--- config.mk ---
export PLATFORM = ihp-sg13g2
export DESIGN_NAME = btn_scan_sched
export DESIGN_NICKNAME = d
export VERILOG_FILES = /design/src/rtl/btn_pkg.sv /design/src/rtl/btn_evt_fifo.sv /design/src/rtl/btn_scan_sched.sv
export SDC_FILE = /design/constraint.sdc
export NUM_CORES = 1
export LEC_CHECK = 0
export ABC_AREA = 1
export BUFFER_PORTS_ARGS = -buffer_cell sg13g2_buf_2
export CORE_MARGIN = 20
export CORE_UTILIZATION = 50
export CTS_CLUSTER_DIAMETER = 40
export DETAILED_ROUTE_END_ITERATION = 7
export PLACE_DENSITY = 0.78
export SLEW_MARGIN = 30
export SYNTH_ARGS = -nofsm -noshare
export SYNTH_HDL_FRONTEND = slang
export SYNTH_SLANG_ARGS = --single-unit
--- constraint.sdc ---
create_clock -name CLK -period 2.3 [get_ports CLK]
set_input_delay 0.345 -clock CLK [delete_from_list [all_inputs] [get_ports CLK]]
set_output_delay 0.345 -clock CLK [all_outputs]
set_load 0.01 [all_outputs]
--- src/rtl/btn_pkg.sv ---
// Shared types and default parameters for the button scan scheduler.
package btn_pkg;

   typedef enum logic {
      IDLE = 1'b0,
      SCAN = 1'b1
   } scan_state_t;

   localparam int unsigned N_BTN_DEF        = 4;
   localparam int unsigned TICK_DIV_DEF     = 48000;
   localparam int unsigned STABLE_TICKS_DEF = 20;
   localparam int unsigned FIFO_DEPTH_DEF   = 4;

   function automatic int unsigned id_width(input int unsigned n);
      return (n > 1) ? $clog2(n) : 1;
   endfunction

endpackage

--- src/rtl/btn_evt_fifo.sv ---
// Synchronous event queue; a push into a full queue succeeds only if a pop happens in the same cycle.
module btn_evt_fifo #(
   parameter int unsigned WIDTH = 3,
   parameter int unsigned DEPTH = 4
)(
   input  logic             i_clk,
   input  logic             i_rst_n,
   input  logic             i_push,
   input  logic [WIDTH-1:0] i_data,
   input  logic             i_pop,
   output logic [WIDTH-1:0] o_data,
   output logic             o_full,
   output logic             o_empty
);

   localparam int unsigned AW    = $clog2(DEPTH);
   localparam int unsigned CNT_W = AW + 1;

   logic [WIDTH-1:0] r_mem [DEPTH];
   logic [AW-1:0]    r_wr;
   logic [AW-1:0]    r_rd;
   logic [CNT_W-1:0] r_cnt;
   logic             w_push_ok;
   logic             w_pop_ok;

   assign o_full    = (r_cnt == CNT_W'(DEPTH));
   assign o_empty   = (r_cnt == '0);
   assign w_pop_ok  = i_pop && !o_empty;
   assign w_push_ok = i_push && (!o_full || i_pop);
   // Head is masked while empty so the outputs read zero out of reset.
   assign o_data    = o_empty ? '0 : r_mem[r_rd];

   always_ff @(posedge i_clk) begin
      if (w_push_ok) begin
         r_mem[r_wr] <= i_data;
      end
   end

   always_ff @(posedge i_clk) begin
      if (!i_rst_n) begin
         r_wr  <= '0;
         r_rd  <= '0;
         r_cnt <= '0;
      end else begin
         if (w_push_ok) r_wr <= r_wr + 1'b1;
         if (w_pop_ok)  r_rd <= r_rd + 1'b1;
         case ({w_push_ok, w_pop_ok})
            2'b10:   r_cnt <= r_cnt + 1'b1;
            2'b01:   r_cnt <= r_cnt - 1'b1;
            default: r_cnt <= r_cnt;
         endcase
      end
   end

endmodule

--- src/rtl/btn_scan_sched.sv ---
// Debounces N_BTN buttons with a tick-driven round-robin scan and queues press/release events.
module btn_scan_sched
   import btn_pkg::*;
#(
   parameter int unsigned N_BTN        = N_BTN_DEF,
   parameter int unsigned TICK_DIV     = TICK_DIV_DEF,
   parameter int unsigned STABLE_TICKS = STABLE_TICKS_DEF,
   parameter int unsigned FIFO_DEPTH   = FIFO_DEPTH_DEF
)(
   input  logic                          CLK,
   input  logic                          RST,
   input  logic                          CE,
   input  logic [N_BTN-1:0]              BTN_IN,
   output logic [N_BTN-1:0]              BTN_STATE,
   output logic                          EVT_VALID,
   input  logic                          EVT_READY,
   output logic [id_width(N_BTN)-1:0]    EVT_ID,
   output logic                          EVT_PRESS,
   output logic                          EVT_OVF
);

   localparam int unsigned ID_W = id_width(N_BTN);
   localparam int unsigned PW   = $clog2(TICK_DIV);
   localparam int unsigned CW   = $clog2(STABLE_TICKS);
   localparam logic [ID_W-1:0] LAST_IDX = ID_W'(N_BTN - 1);

   logic [N_BTN-1:0] r_sync1;
   logic [N_BTN-1:0] r_sync2;
   logic [PW-1:0]    r_presc;
   logic             w_tick;
   scan_state_t      r_state;
   scan_state_t      w_state_nx;
   logic [ID_W-1:0]  r_idx;
   logic [ID_W-1:0]  w_idx_nx;
   logic             r_pend;
   logic             w_pend_nx;
   logic [CW-1:0]    r_cnt [N_BTN];
   logic [N_BTN-1:0] r_btn_state;
   logic             r_ovf;

   logic             w_proc;
   logic             w_lvl;
   logic [CW-1:0]    w_cnt_cur;
   logic             w_agree;
   logic             w_accept;
   logic [ID_W:0]    w_evt;
   logic [ID_W:0]    w_head;
   logic             w_full;
   logic             w_empty;

   always_ff @(posedge CLK) begin
      if (!RST) begin
         r_sync1 <= '0;
         r_sync2 <= '0;
      end else begin
         r_sync1 <= BTN_IN;
         r_sync2 <= r_sync1;
      end
   end

   assign w_tick = CE && (r_presc == PW'(TICK_DIV - 1));

   always_ff @(posedge CLK) begin
      if (!RST) begin
         r_presc <= '0;
      end else if (CE) begin
         r_presc <= (r_presc == PW'(TICK_DIV - 1)) ? '0 : r_presc + 1'b1;
      end
   end

   always_ff @(posedge CLK) begin
      if (!RST) begin
         r_state <= IDLE;
         r_idx   <= '0;
         r_pend  <= 1'b0;
      end else begin
         r_state <= w_state_nx;
         r_idx   <= w_idx_nx;
         r_pend  <= w_pend_nx;
      end
   end

   // A tick landing on the last index restarts the scan directly, same as a pending one.
   always_comb begin
      w_state_nx = r_state;
      w_idx_nx   = r_idx;
      w_pend_nx  = r_pend;
      if (CE) begin
         case (r_state)
            IDLE: begin
               if (w_tick) begin
                  w_state_nx = SCAN;
                  w_idx_nx   = '0;
               end
            end
            SCAN: begin
               if (r_idx == LAST_IDX) begin
                  w_idx_nx   = '0;
                  w_pend_nx  = 1'b0;
                  w_state_nx = (r_pend || w_tick) ? SCAN : IDLE;
               end else begin
                  w_idx_nx = r_idx + 1'b1;
                  if (w_tick) w_pend_nx = 1'b1;
               end
            end
            default: begin
               w_state_nx = IDLE;
               w_idx_nx   = '0;
               w_pend_nx  = 1'b0;
            end
         endcase
      end
   end

   always_comb begin
      w_proc    = CE && (r_state == SCAN);
      w_lvl     = r_sync2[r_idx];
      w_cnt_cur = r_cnt[r_idx];
      w_agree   = (w_lvl == r_btn_state[r_idx]);
      w_accept  = w_proc && !w_agree && (w_cnt_cur == CW'(STABLE_TICKS - 1));
      w_evt     = {r_idx, w_lvl};
   end

   always_ff @(posedge CLK) begin
      if (!RST) begin
         for (int unsigned i = 0; i < N_BTN; i++) begin
            r_cnt[i] <= '0;
         end
         r_btn_state <= '0;
      end else if (w_proc) begin
         if (w_agree || w_accept) r_cnt[r_idx] <= '0;
         else                     r_cnt[r_idx] <= w_cnt_cur + 1'b1;
         if (w_accept) r_btn_state[r_idx] <= w_lvl;
      end
   end

   always_ff @(posedge CLK) begin
      if (!RST) begin
         r_ovf <= 1'b0;
      end else if (w_accept && w_full && !EVT_READY) begin
         r_ovf <= 1'b1;
      end
   end

   btn_evt_fifo #(
      .WIDTH (ID_W + 1),
      .DEPTH (FIFO_DEPTH)
   ) u_fifo (
      .i_clk   (CLK),
      .i_rst_n (RST),
      .i_push  (w_accept),
      .i_data  (w_evt),
      .i_pop   (EVT_READY),
      .o_data  (w_head),
      .o_full  (w_full),
      .o_empty (w_empty)
   );

   assign BTN_STATE = r_btn_state;
   assign EVT_VALID = !w_empty;
   assign EVT_ID    = w_head[ID_W:1];
   assign EVT_PRESS = w_head[0];
   assign EVT_OVF   = r_ovf;

endmodule

# --- After elaboration in Yosys (flattened, before gate mapping) ---
# Memory sizes are Yosys's and may differ from the RTL's. A register that Yosys moved wholly into a read port is not among the register bits.
# Cells that the tools add are included.
totals:
  ff_bits: 40
  ram_bits: 32
  input_bits: 8
  output_inout_bits: 9
  elab_cells: 93
  memories: 2
memory_table:
  columns: ["name", "depth", "word_bits", "read_ports", "rd_ports_with_merged_regs", "wr", "line", "rtl"]
  rows:
  - ["r_cnt", 4, 5, 1, 1, 4, "btn_scan_sched.sv:37", "logic [CW-1:0] r_cnt [N_BTN];"]
  - ["u_fifo.r_mem", 4, 3, 1, 1, 1, "btn_evt_fifo.sv:19", "logic [WIDTH-1:0] r_mem [DEPTH];"]
classes:
  add_sub_neg: 7
  n_lt_le_gt_ge: 2
  eq_ne: 8
  n_mux: 38
  n_bitwise: 2
  n_reduce_logical: 23
op_table:
  columns: ["cell", "n"]
  rows:
  - ["2-to-1 mux 1 bit", 20]
  - ["adder 16 x 1 -> 16 bit, second input constant", 1]
  - ["== test 16 bit, second input constant", 1]
  - ["2-to-1 mux 16 bit", 1]
  - ["2-to-1 mux 2 bit", 7]
  - ["2-to-1 mux 5 bit", 2]
  - ["logical AND 1 bit", 9]
  - ["adder 2 x 1 -> 2 bit, second input constant", 3]
  - ["one-hot mux 3 bit (2 select lines)", 1]
  - ["adder 5 x 1 -> 5 bit, second input constant", 1]
  - ["== test 5 bit, second input constant", 1]
  - ["OR reduction 5 bit", 1]
  - ["binary-select mux 1 bit (select 2 bit)", 2]
  - ["bitwise mux 4 bit", 1]
  - ["== test 2 bit, second input constant", 2]
  - ["zero test 1 bit", 4]
  - ["one-hot mux 2 bit (2 select lines)", 1]
  - ["AND reduction 2 bit", 2]
  - ["nonzero test 2 bit", 2]
  - ["adder 3 x 1 -> 3 bit, second input constant", 1]
  - ["== test 3 bit, second input constant", 1]
  - ["zero test 3 bit", 1]
  - ["logical OR 1 bit", 3]
  - ["less-than comparator 2 x 3 -> 1 bit, second input constant", 1]
  - ["11 further kinds", 11]

# --- Logic depth before layout (Yosys ltp) ---
# Gate-level depths: netlist (run 1).
logic_depth:
  word_depth: 14
  depth_mapped: 15
  mapped_depth_nobuf: 14

# --- Cells and area by module ---
# From an unflattened synthesis (run 1), not the netlist that was laid out.
hier_totals:
  cells_unflattened: 437
  area_unflattened_um2: 6682.4
modules_own_cells:
  columns: ["mod", "n_inst", "cells_each", "area_each_um2", "seq_area_each_um2"]
  rows:
  - ["btn_scan_sched", 1, 313, 4799.0, 2694.4]
  - ["btn_evt_fifo", 1, 124, 1883.3, 1028.8]

# --- Worst setup path before layout (run 1) ---
# No wires, ideal clock.
synth_path:
  path_kind: "input port to flip-flop"
  start: "in CE"
  end: "reg r_presc[14]"
  setup_time_ns: 0.129
  t_arrival_ns: 1.255
  t_required_ns: 2.171
  slack_ns: 0.915
  cell_stages: 10
  n_path_buf: 0
  path_cell_list: "nand3_1 > nor3_2 > nand3_1 > nor3_2 > nand2_1 > nor2b_1 > nand2_2 > nor2b_1 > nor2_1 > nor3_1"
synth_rtl:
  columns: ["item", "line", "rtl"]
  rows:
  - ["from (decl)", "btn_scan_sched.sv:12", "input logic CE,"]
  - ["to (signal assigned)", "btn_scan_sched.sv:67", "r_presc <= (r_presc == PW'(TICK_DIV - 1)) ? '0 : r_presc + 1'b1;"]
  - ["to (decl)", "btn_scan_sched.sv:29", "logic [PW-1:0] r_presc;"]

==> reports/summary.txt, run 1 <==
status -> finished with violations
failing checks -> max-fanout violations
fin crit period -> 1.81 ns
final max-slew violation count -> 0
final setup vio count -> 0
setup TNS -> 0 ns
num ports -> 17
cell mode on critical path -> nand2_1
power per cell area -> 381 nW/µm²
GP Congestion -> 0.484
TritonCTS Buffers -> 17
CP max stage delay -> 0.22 ns
Port Buffers -> 16
Final Hold Vio Count -> 0
first-pass iteration count of the detailed router -> 4
total global routing track utilization -> 0.0614
CP Class -> reg2reg
number of antenna diodes -> 0
share of the synthesized area in the top cell type -> 0.545
CP max FO -> 6
first-pass GRT wire length -> 17.1 mm
largest net degree at the start of global routing -> 17
H-tree depth -> 4
post-CTS sizing -> 0
Final ANT Viol Nets -> 0
measured slew at the worst slew-check pin -> 0.328 ns
crit-path cells -> buf_1 > buf_1 > nand2_1 > nand3_1 > nand2_1 > nor2_2 > nand2_1 > nor2b_1 > nand2_2 > nor2b_2 > nand3_1 > o21ai_1
WP buf/inv -> 2
worst hold-check path type -> in2reg
flops & latches, synth -> 76
CTS tree -> done
site row count -> 30
Rel. slew slack -> 0.869
Worst Hold Depth -> 3
die height -> 157 µm
vias in the first global route -> 2,963
# Taps -> 0
reg2reg path depth -> 12
VDD IR max -> 4.22 mV
Clock transition at path regs -> 0.03 ns
Max Cap Viol -> 0
post-synth top area cell -> dfrbpq_1
CP Depth -> 12
initial DRC count -> 186
clock sinks -> 76
WL final -> 10.4 mm
share of layout cells above drive strength 1 -> 0.100
die area -> 24,600 µm²
DRC violation count after routing -> 0
initial antenna violation count -> 0
Top delay family on crit path -> simple AND/OR/NAND/NOR gates
sequential share of the synthesized area -> 0.545
Netlist cell types -> 28
max-fanout violation count -> 1
drt wl/cell -> 18.5 µm
CTS root buf -> buf_4
Pleak -> 366 nW
area grow syn2layout -> 15.1%
Max clock buf depth -> 2
# placed instances -> 539
fin crit share -> 0.787
via count -> 3,039
CP arrival -> 2.00 ns
hold-fix buffers at CTS -> 0
Syn Inst Count -> 445
worst skew pair latency -> 0.33 ns
fin cells -> 560
Starting Density -> 0.516
synthesized area -> 6830 µm²
GR Overflow Total -> 0
CP Capture Type -> flip-flop
Final Skew -> 0.00471 ns
RSZ-0062 raised after global routing -> false
hold slack -> 0.161 ns
HPWL Detailed -> 7.89 mm
CP max-delay cell -> dfrbpq_1
Via density -> 5.43
warnings from Yosys -> 1
Mean Syn Cell Area -> 15.3 µm²
setup bufs post-CTS -> 0
Synth area leaders -> dfrbpq_1 (55%), nand2_1 (9.4%), o21ai_1 (5.6%)
Crit path required time -> 2.49 ns
core area -> 13,200 µm²
die width -> 157 µm
Final Net Count -> 566
Max Clock Freq -> 552 MHz
CP Launch Type -> flip-flop
cell families after synthesis:
family / Yosys count / synth area share
DFF: 76 / 0.545
AOI/OAI and AO/OA: 70 / 0.0930
buffers and inverters: 66 / 0.0736
xor gates and xnor gates: 3 / 0.00638
and+or+nand+nor: 229 / 0.280
other: 1 / 0.00106
per-stage QoR:
step | util | worst slack, ns | power, W | cell area, µm²
2_1_floorplan | - | 0.915 | 0.00207 | 7370
3_3_place_gp | 0.563 | 0.637 | 0.00214 | 7440
3_5_place_dp | 0.563 | 0.545 | 0.00215 | 7440
4_1_cts | 0.594 | 0.527 | 0.00302 | 7860
5_1_grt | 0.594 | 0.342 | 0.00312 | 7860
6_report | 0.594 | 0.489 | 0.00300 | 7860
worst reg2reg max path, stage delays in order, from the launching register on:
cell	delay [ns]
dfrbpq_1	0.22
buf_1	0.14
buf_1	0.17
nand2_1	0.10
nand3_1	0.07
nand2_1	0.09
nor2_2	0.11
nand2_1	0.07
nor2b_1	0.12
nand2_2	0.15
nor2b_2	0.10
nand3_1	0.20
o21ai_1	0.13
routing by layer:
layer / GRT usage / wire [µm] / share of wire
Metal5: 0 / 0 / 0
Metal4: 0.000189 / 305 / 0.029
Metal3: 0.0907 / 4240 / 0.41
Metal2: 0.163 / 5840 / 0.56
cell usage after synthesis:
cell,count
nand2b_1,8
inv_4,1
and2_1,1
nor2b_1,10
buf_16,2
nand3_1,27
inv_16,1
inv_1,55
nand2_2,9
nor2_2,7
nor2_1,44
xor2_1,1
nor4_1,3
nand4_1,3
inv_2,1
dfrbpq_1,76
tiehi,1
o21ai_1,42
xnor2_1,2
nand2_1,88
nor3_1,22
nand3b_1,2
nor3_2,3
and3_1,1
nor2b_2,1
buf_8,1
buf_1,5
a21oi_1,28
power breakdown:
| group | internal [W] | total, W | switching, W |
|---|---|---|---|
| sequential | 0.00186 | 0.00189 | 0.0000250 |
| combinational | 0.0000856 | 0.000243 | 0.000157 |
| clock | 0.000529 | 0.000866 | 0.000337 |
final cells by class:
type                            instances  area [µm²]
Inverter                               58         352
Clock buffer                           17         392
Sequential cell                        76        3720
Clock inverter                          4        21.8
Fill cell                             727        5370
Timing Repair Buffer                   27         225
Multi-Input combinational cell        302        2590
Tie cell                               76         552
cells in the final DEF (no fill, tap or decap):
| cell | count |
|---|---|
| and2_1 | 1 |
| dfrbpq_1 | 76 |
| buf_8 | 16 |
| inv_2 | 1 |
| xor2_1 | 1 |
| nor2_2 | 7 |
| and3_1 | 1 |
| nand2b_1 | 8 |
| buf_2 | 16 |
| nand3b_1 | 2 |
| inv_1 | 59 |
| o21ai_1 | 42 |
| nor2_1 | 44 |
| nand2_2 | 9 |
| buf_4 | 1 |
| xnor2_1 | 2 |
| nand4_1 | 3 |
| nor2b_1 | 10 |
| nor2b_2 | 1 |
| nand3_1 | 27 |
| a21oi_1 | 28 |
| buf_1 | 11 |
| inv_16 | 1 |
| nor3_1 | 22 |
| nor4_1 | 3 |
| nand2_1 | 88 |
| nor3_2 | 3 |
| tiehi | 76 |
| inv_4 | 1 |
final timing paths:
kind                         start                            to  slack [ns]
max                      flip-flop  u_fifo.r_mem[2][2]$_DFFE_PP_        0.49
min                      BTN_IN[1]         r_sync1[1]$_SDFF_PN0_        0.16
max reg2reg              flip-flop  u_fifo.r_mem[2][2]$_DFFE_PP_        0.49
min reg2reg  r_sync1[0]$_SDFF_PN0_         r_sync2[0]$_SDFF_PN0_        0.25
state kept, by name, indices dropped and copies added (netlist names), named ones only:
signal / count
BTN_STATE: 4
EVT_OVF: 1
r_cnt: 20
r_idx: 2
r_pend: 1
r_presc: 16
r_state: 1
r_sync1: 4
r_sync2: 4
u_fifo.r_cnt: 3
u_fifo.r_mem: 12
u_fifo.r_rd: 2
u_fifo.r_wr: 2
Power figures use the tool's default switching activity.
==> run 2: changes to the inputs <==
==> constraint.sdc (replaced) <==
create_clock -name CLK -period 1.86 [get_ports CLK]
set_input_delay 0.279 -clock CLK [delete_from_list [all_inputs] [get_ports CLK]]
set_output_delay 0.279 -clock CLK [all_outputs]
set_load 0.01 [all_outputs]
==> run 2 against run 1 <==
  * The run still ends with max-fanout violations unresolved
  * First-iteration DRC count shrank 3.8%
  * Cell area rose by 0.12%
  * Critical path depth decreased by 1
  * Setup slack worse by 0.28 ns
  * Largest power group unchanged
  * Highest routed layer unchanged
  * Register-to-register slack got worse by 0.28 ns
  * Sequential power is 23% higher
  * Global-route usage up 0.082 points
  * Utilization grew 0.068 points
  * Power is 24% higher
==> reports/summary.txt, run 2 (synthesized netlist as in run 1, its figures left out) <==
Rel. slew slack -> 0.875
final setup vio count -> 0
CP Launch Type -> flip-flop
WL final -> 10.3 mm
Metal3 Routed Length -> 4.24 mm
Crit path required time -> 2.05 ns
register area -> 3720 µm²
Metal2 Wirelength -> 5.70 mm
post-route cell area -> 7870 µm²
die height -> 157 µm
Starting Density -> 0.516
Most flops, register -> r_cnt
die width -> 157 µm
Pleak -> 365 nW
CP max FO -> 8
DRC violation count after routing -> 0
CP Class -> reg2reg
GP Congestion -> 0.483
Final Net Count -> 566
Worst Setup Slack, final -> 0.208 ns
CP max stage delay -> 0.26 ns
via count -> 3,034
max reg flops -> 20
Metal4 wire len -> 341 µm
die area -> 24,600 µm²
cell mode on critical path -> nand2_2
HPWL Detailed -> 7.98 mm
Clock transition at path regs -> 0.03 ns
CTS tree -> done
first-pass iteration count of the detailed router -> 4
Top Registers -> r_cnt (20), r_presc (16), u_fifo.r_mem (12)
most common cell after layout, fill and taps aside -> nand2_1
CP Capture Type -> flip-flop
Final Skew -> 0.00400 ns
WP buf/inv -> 2
site row count -> 30
initial antenna violation count -> 0
vias in the first global route -> 2,976
crit-path cells -> buf_1 > nor2_2 > nand2_2 > nand2_2 > nor2_2 > inv_2 > nand2_2 > nand3_1 > nor3_2 > nand3b_1 > o21ai_1
setup TNS -> 0 ns
failing checks -> max-fanout violations
CTS root buf -> buf_4
Max clock buf depth -> 2
clock sinks -> 76
number of antenna diodes -> 0
area of the multi-input gates -> 2590 µm²
Final ANT Viol Nets -> 0
worst hold-check path type -> in2reg
H-tree depth -> 4
max-fanout violation count -> 1
fin crit share -> 0.888
fillcell total -> 720
fin crit period -> 1.65 ns
CP max-delay cell -> dfrbpq_1
Via density -> 5.42
TritonCTS Buffers -> 17
# Taps -> 0
RSZ-0062 raised after global routing -> false
first-pass GRT wire length -> 17.3 mm
DP Worst Slack -> 0.170 ns
placed cell areas -> 7440 µm²
measured slew at the worst slew-check pin -> 0.314 ns
num ports -> 17
worst skew pair latency -> 0.33 ns
Worst Hold Depth -> 3
area grow syn2layout -> 15.3%
largest net degree at the start of global routing -> 17
share of layout cells above drive strength 1 -> 0.104
Port Buffers -> 16
GR Overflow Total -> 0
CP Depth -> 11
CP arrival -> 1.84 ns
final max-slew violation count -> 0
drt wl/cell -> 18.4 µm
reg2reg path depth -> 11
status -> finished with violations
Top delay family on crit path -> simple AND/OR/NAND/NOR gates
VDD IR max -> 13.9 mV
initial DRC count -> 179
core area -> 13,200 µm²
Final Hold Vio Count -> 0
most frequent cells in the layout -> nand2_1 (88), tiehi (76), dfrbpq_1 (75)
Max Cap Viol -> 0
power per cell area -> 471 nW/µm²
total global routing track utilization -> 0.0622
Max Clock Freq -> 605 MHz
run 2: final timing paths:
| kind | start | slack [ns] | end |
|---|---|---|---|
| max | r_idx[0]$_SDFFE_PN0P_ | 0.21 | r_cnt[0][3]$_SDFFCE_PN0P_ |
| min | BTN_IN[0] | 0.09 | r_sync1[0]$_SDFF_PN0_ |
| max reg2reg | r_idx[0]$_SDFFE_PN0P_ | 0.21 | r_cnt[0][3]$_SDFFCE_PN0P_ |
| min reg2reg | r_sync1[1]$_SDFF_PN0_ | 0.26 | r_sync2[1]$_SDFF_PN0_ |
run 2: final cells by class:
type / instances / share of cell area
timing repair buffer: 27 / 0.0295
inverter: 58 / 0.0447
clock inverter: 4 / 0.00277
tie: 76 / 0.0701
sequential: 76 / 0.473
clock buffer: 17 / 0.0498
multi-input combinational: 302 / 0.330
run 2: what timing repair did:
item / in CTS / in global routing
setup buffers: 0 / 1
hold endpoints to repair: 0 / 0
hold buffers: 0 / 0
setup endpoints to repair: 0 / 4
gates resized for setup: 0 / 1
run 2: tightest hold or removal path: cells and delay by family:
kind	cells	cell delay, ns
and+or+nand+nor	1	0.03
buffers and inverters	2	0.08
run 2: per-stage QoR:
| step | hold slack (ns) | util | power (W) | instances |
|---|---|---|---|---|
| 5_1_grt | 0.0528 | 0.595 | 0.00386 | 560 |
| 2_1_floorplan | 0.241 | - | 0.00256 | 520 |
| 3_3_place_gp | 0.243 | 0.562 | 0.00264 | 538 |
| 6_report | 0.0930 | 0.595 | 0.00371 | 560 |
| 4_1_cts | 0.0783 | 0.594 | 0.00373 | 559 |
| 3_5_place_dp | 0.250 | 0.562 | 0.00266 | 538 |
run 2: metal layers:
metal / GRT usage / part of all wire / vias up
Metal5: 0 / 0 / -
Metal4: 0 / 0.033 / 0
Metal3: 0.0901 / 0.41 / 70
Metal2: 0.168 / 0.55 / 1314
Metal1: - / - / 1650
run 2: power breakdown:
group / internal, W / switching [W]
clock: 0.000654 / 0.000412
sequential: 0.00230 / 0.0000301
combinational: 0.000106 / 0.000202
total: 0.00306 / 0.000645
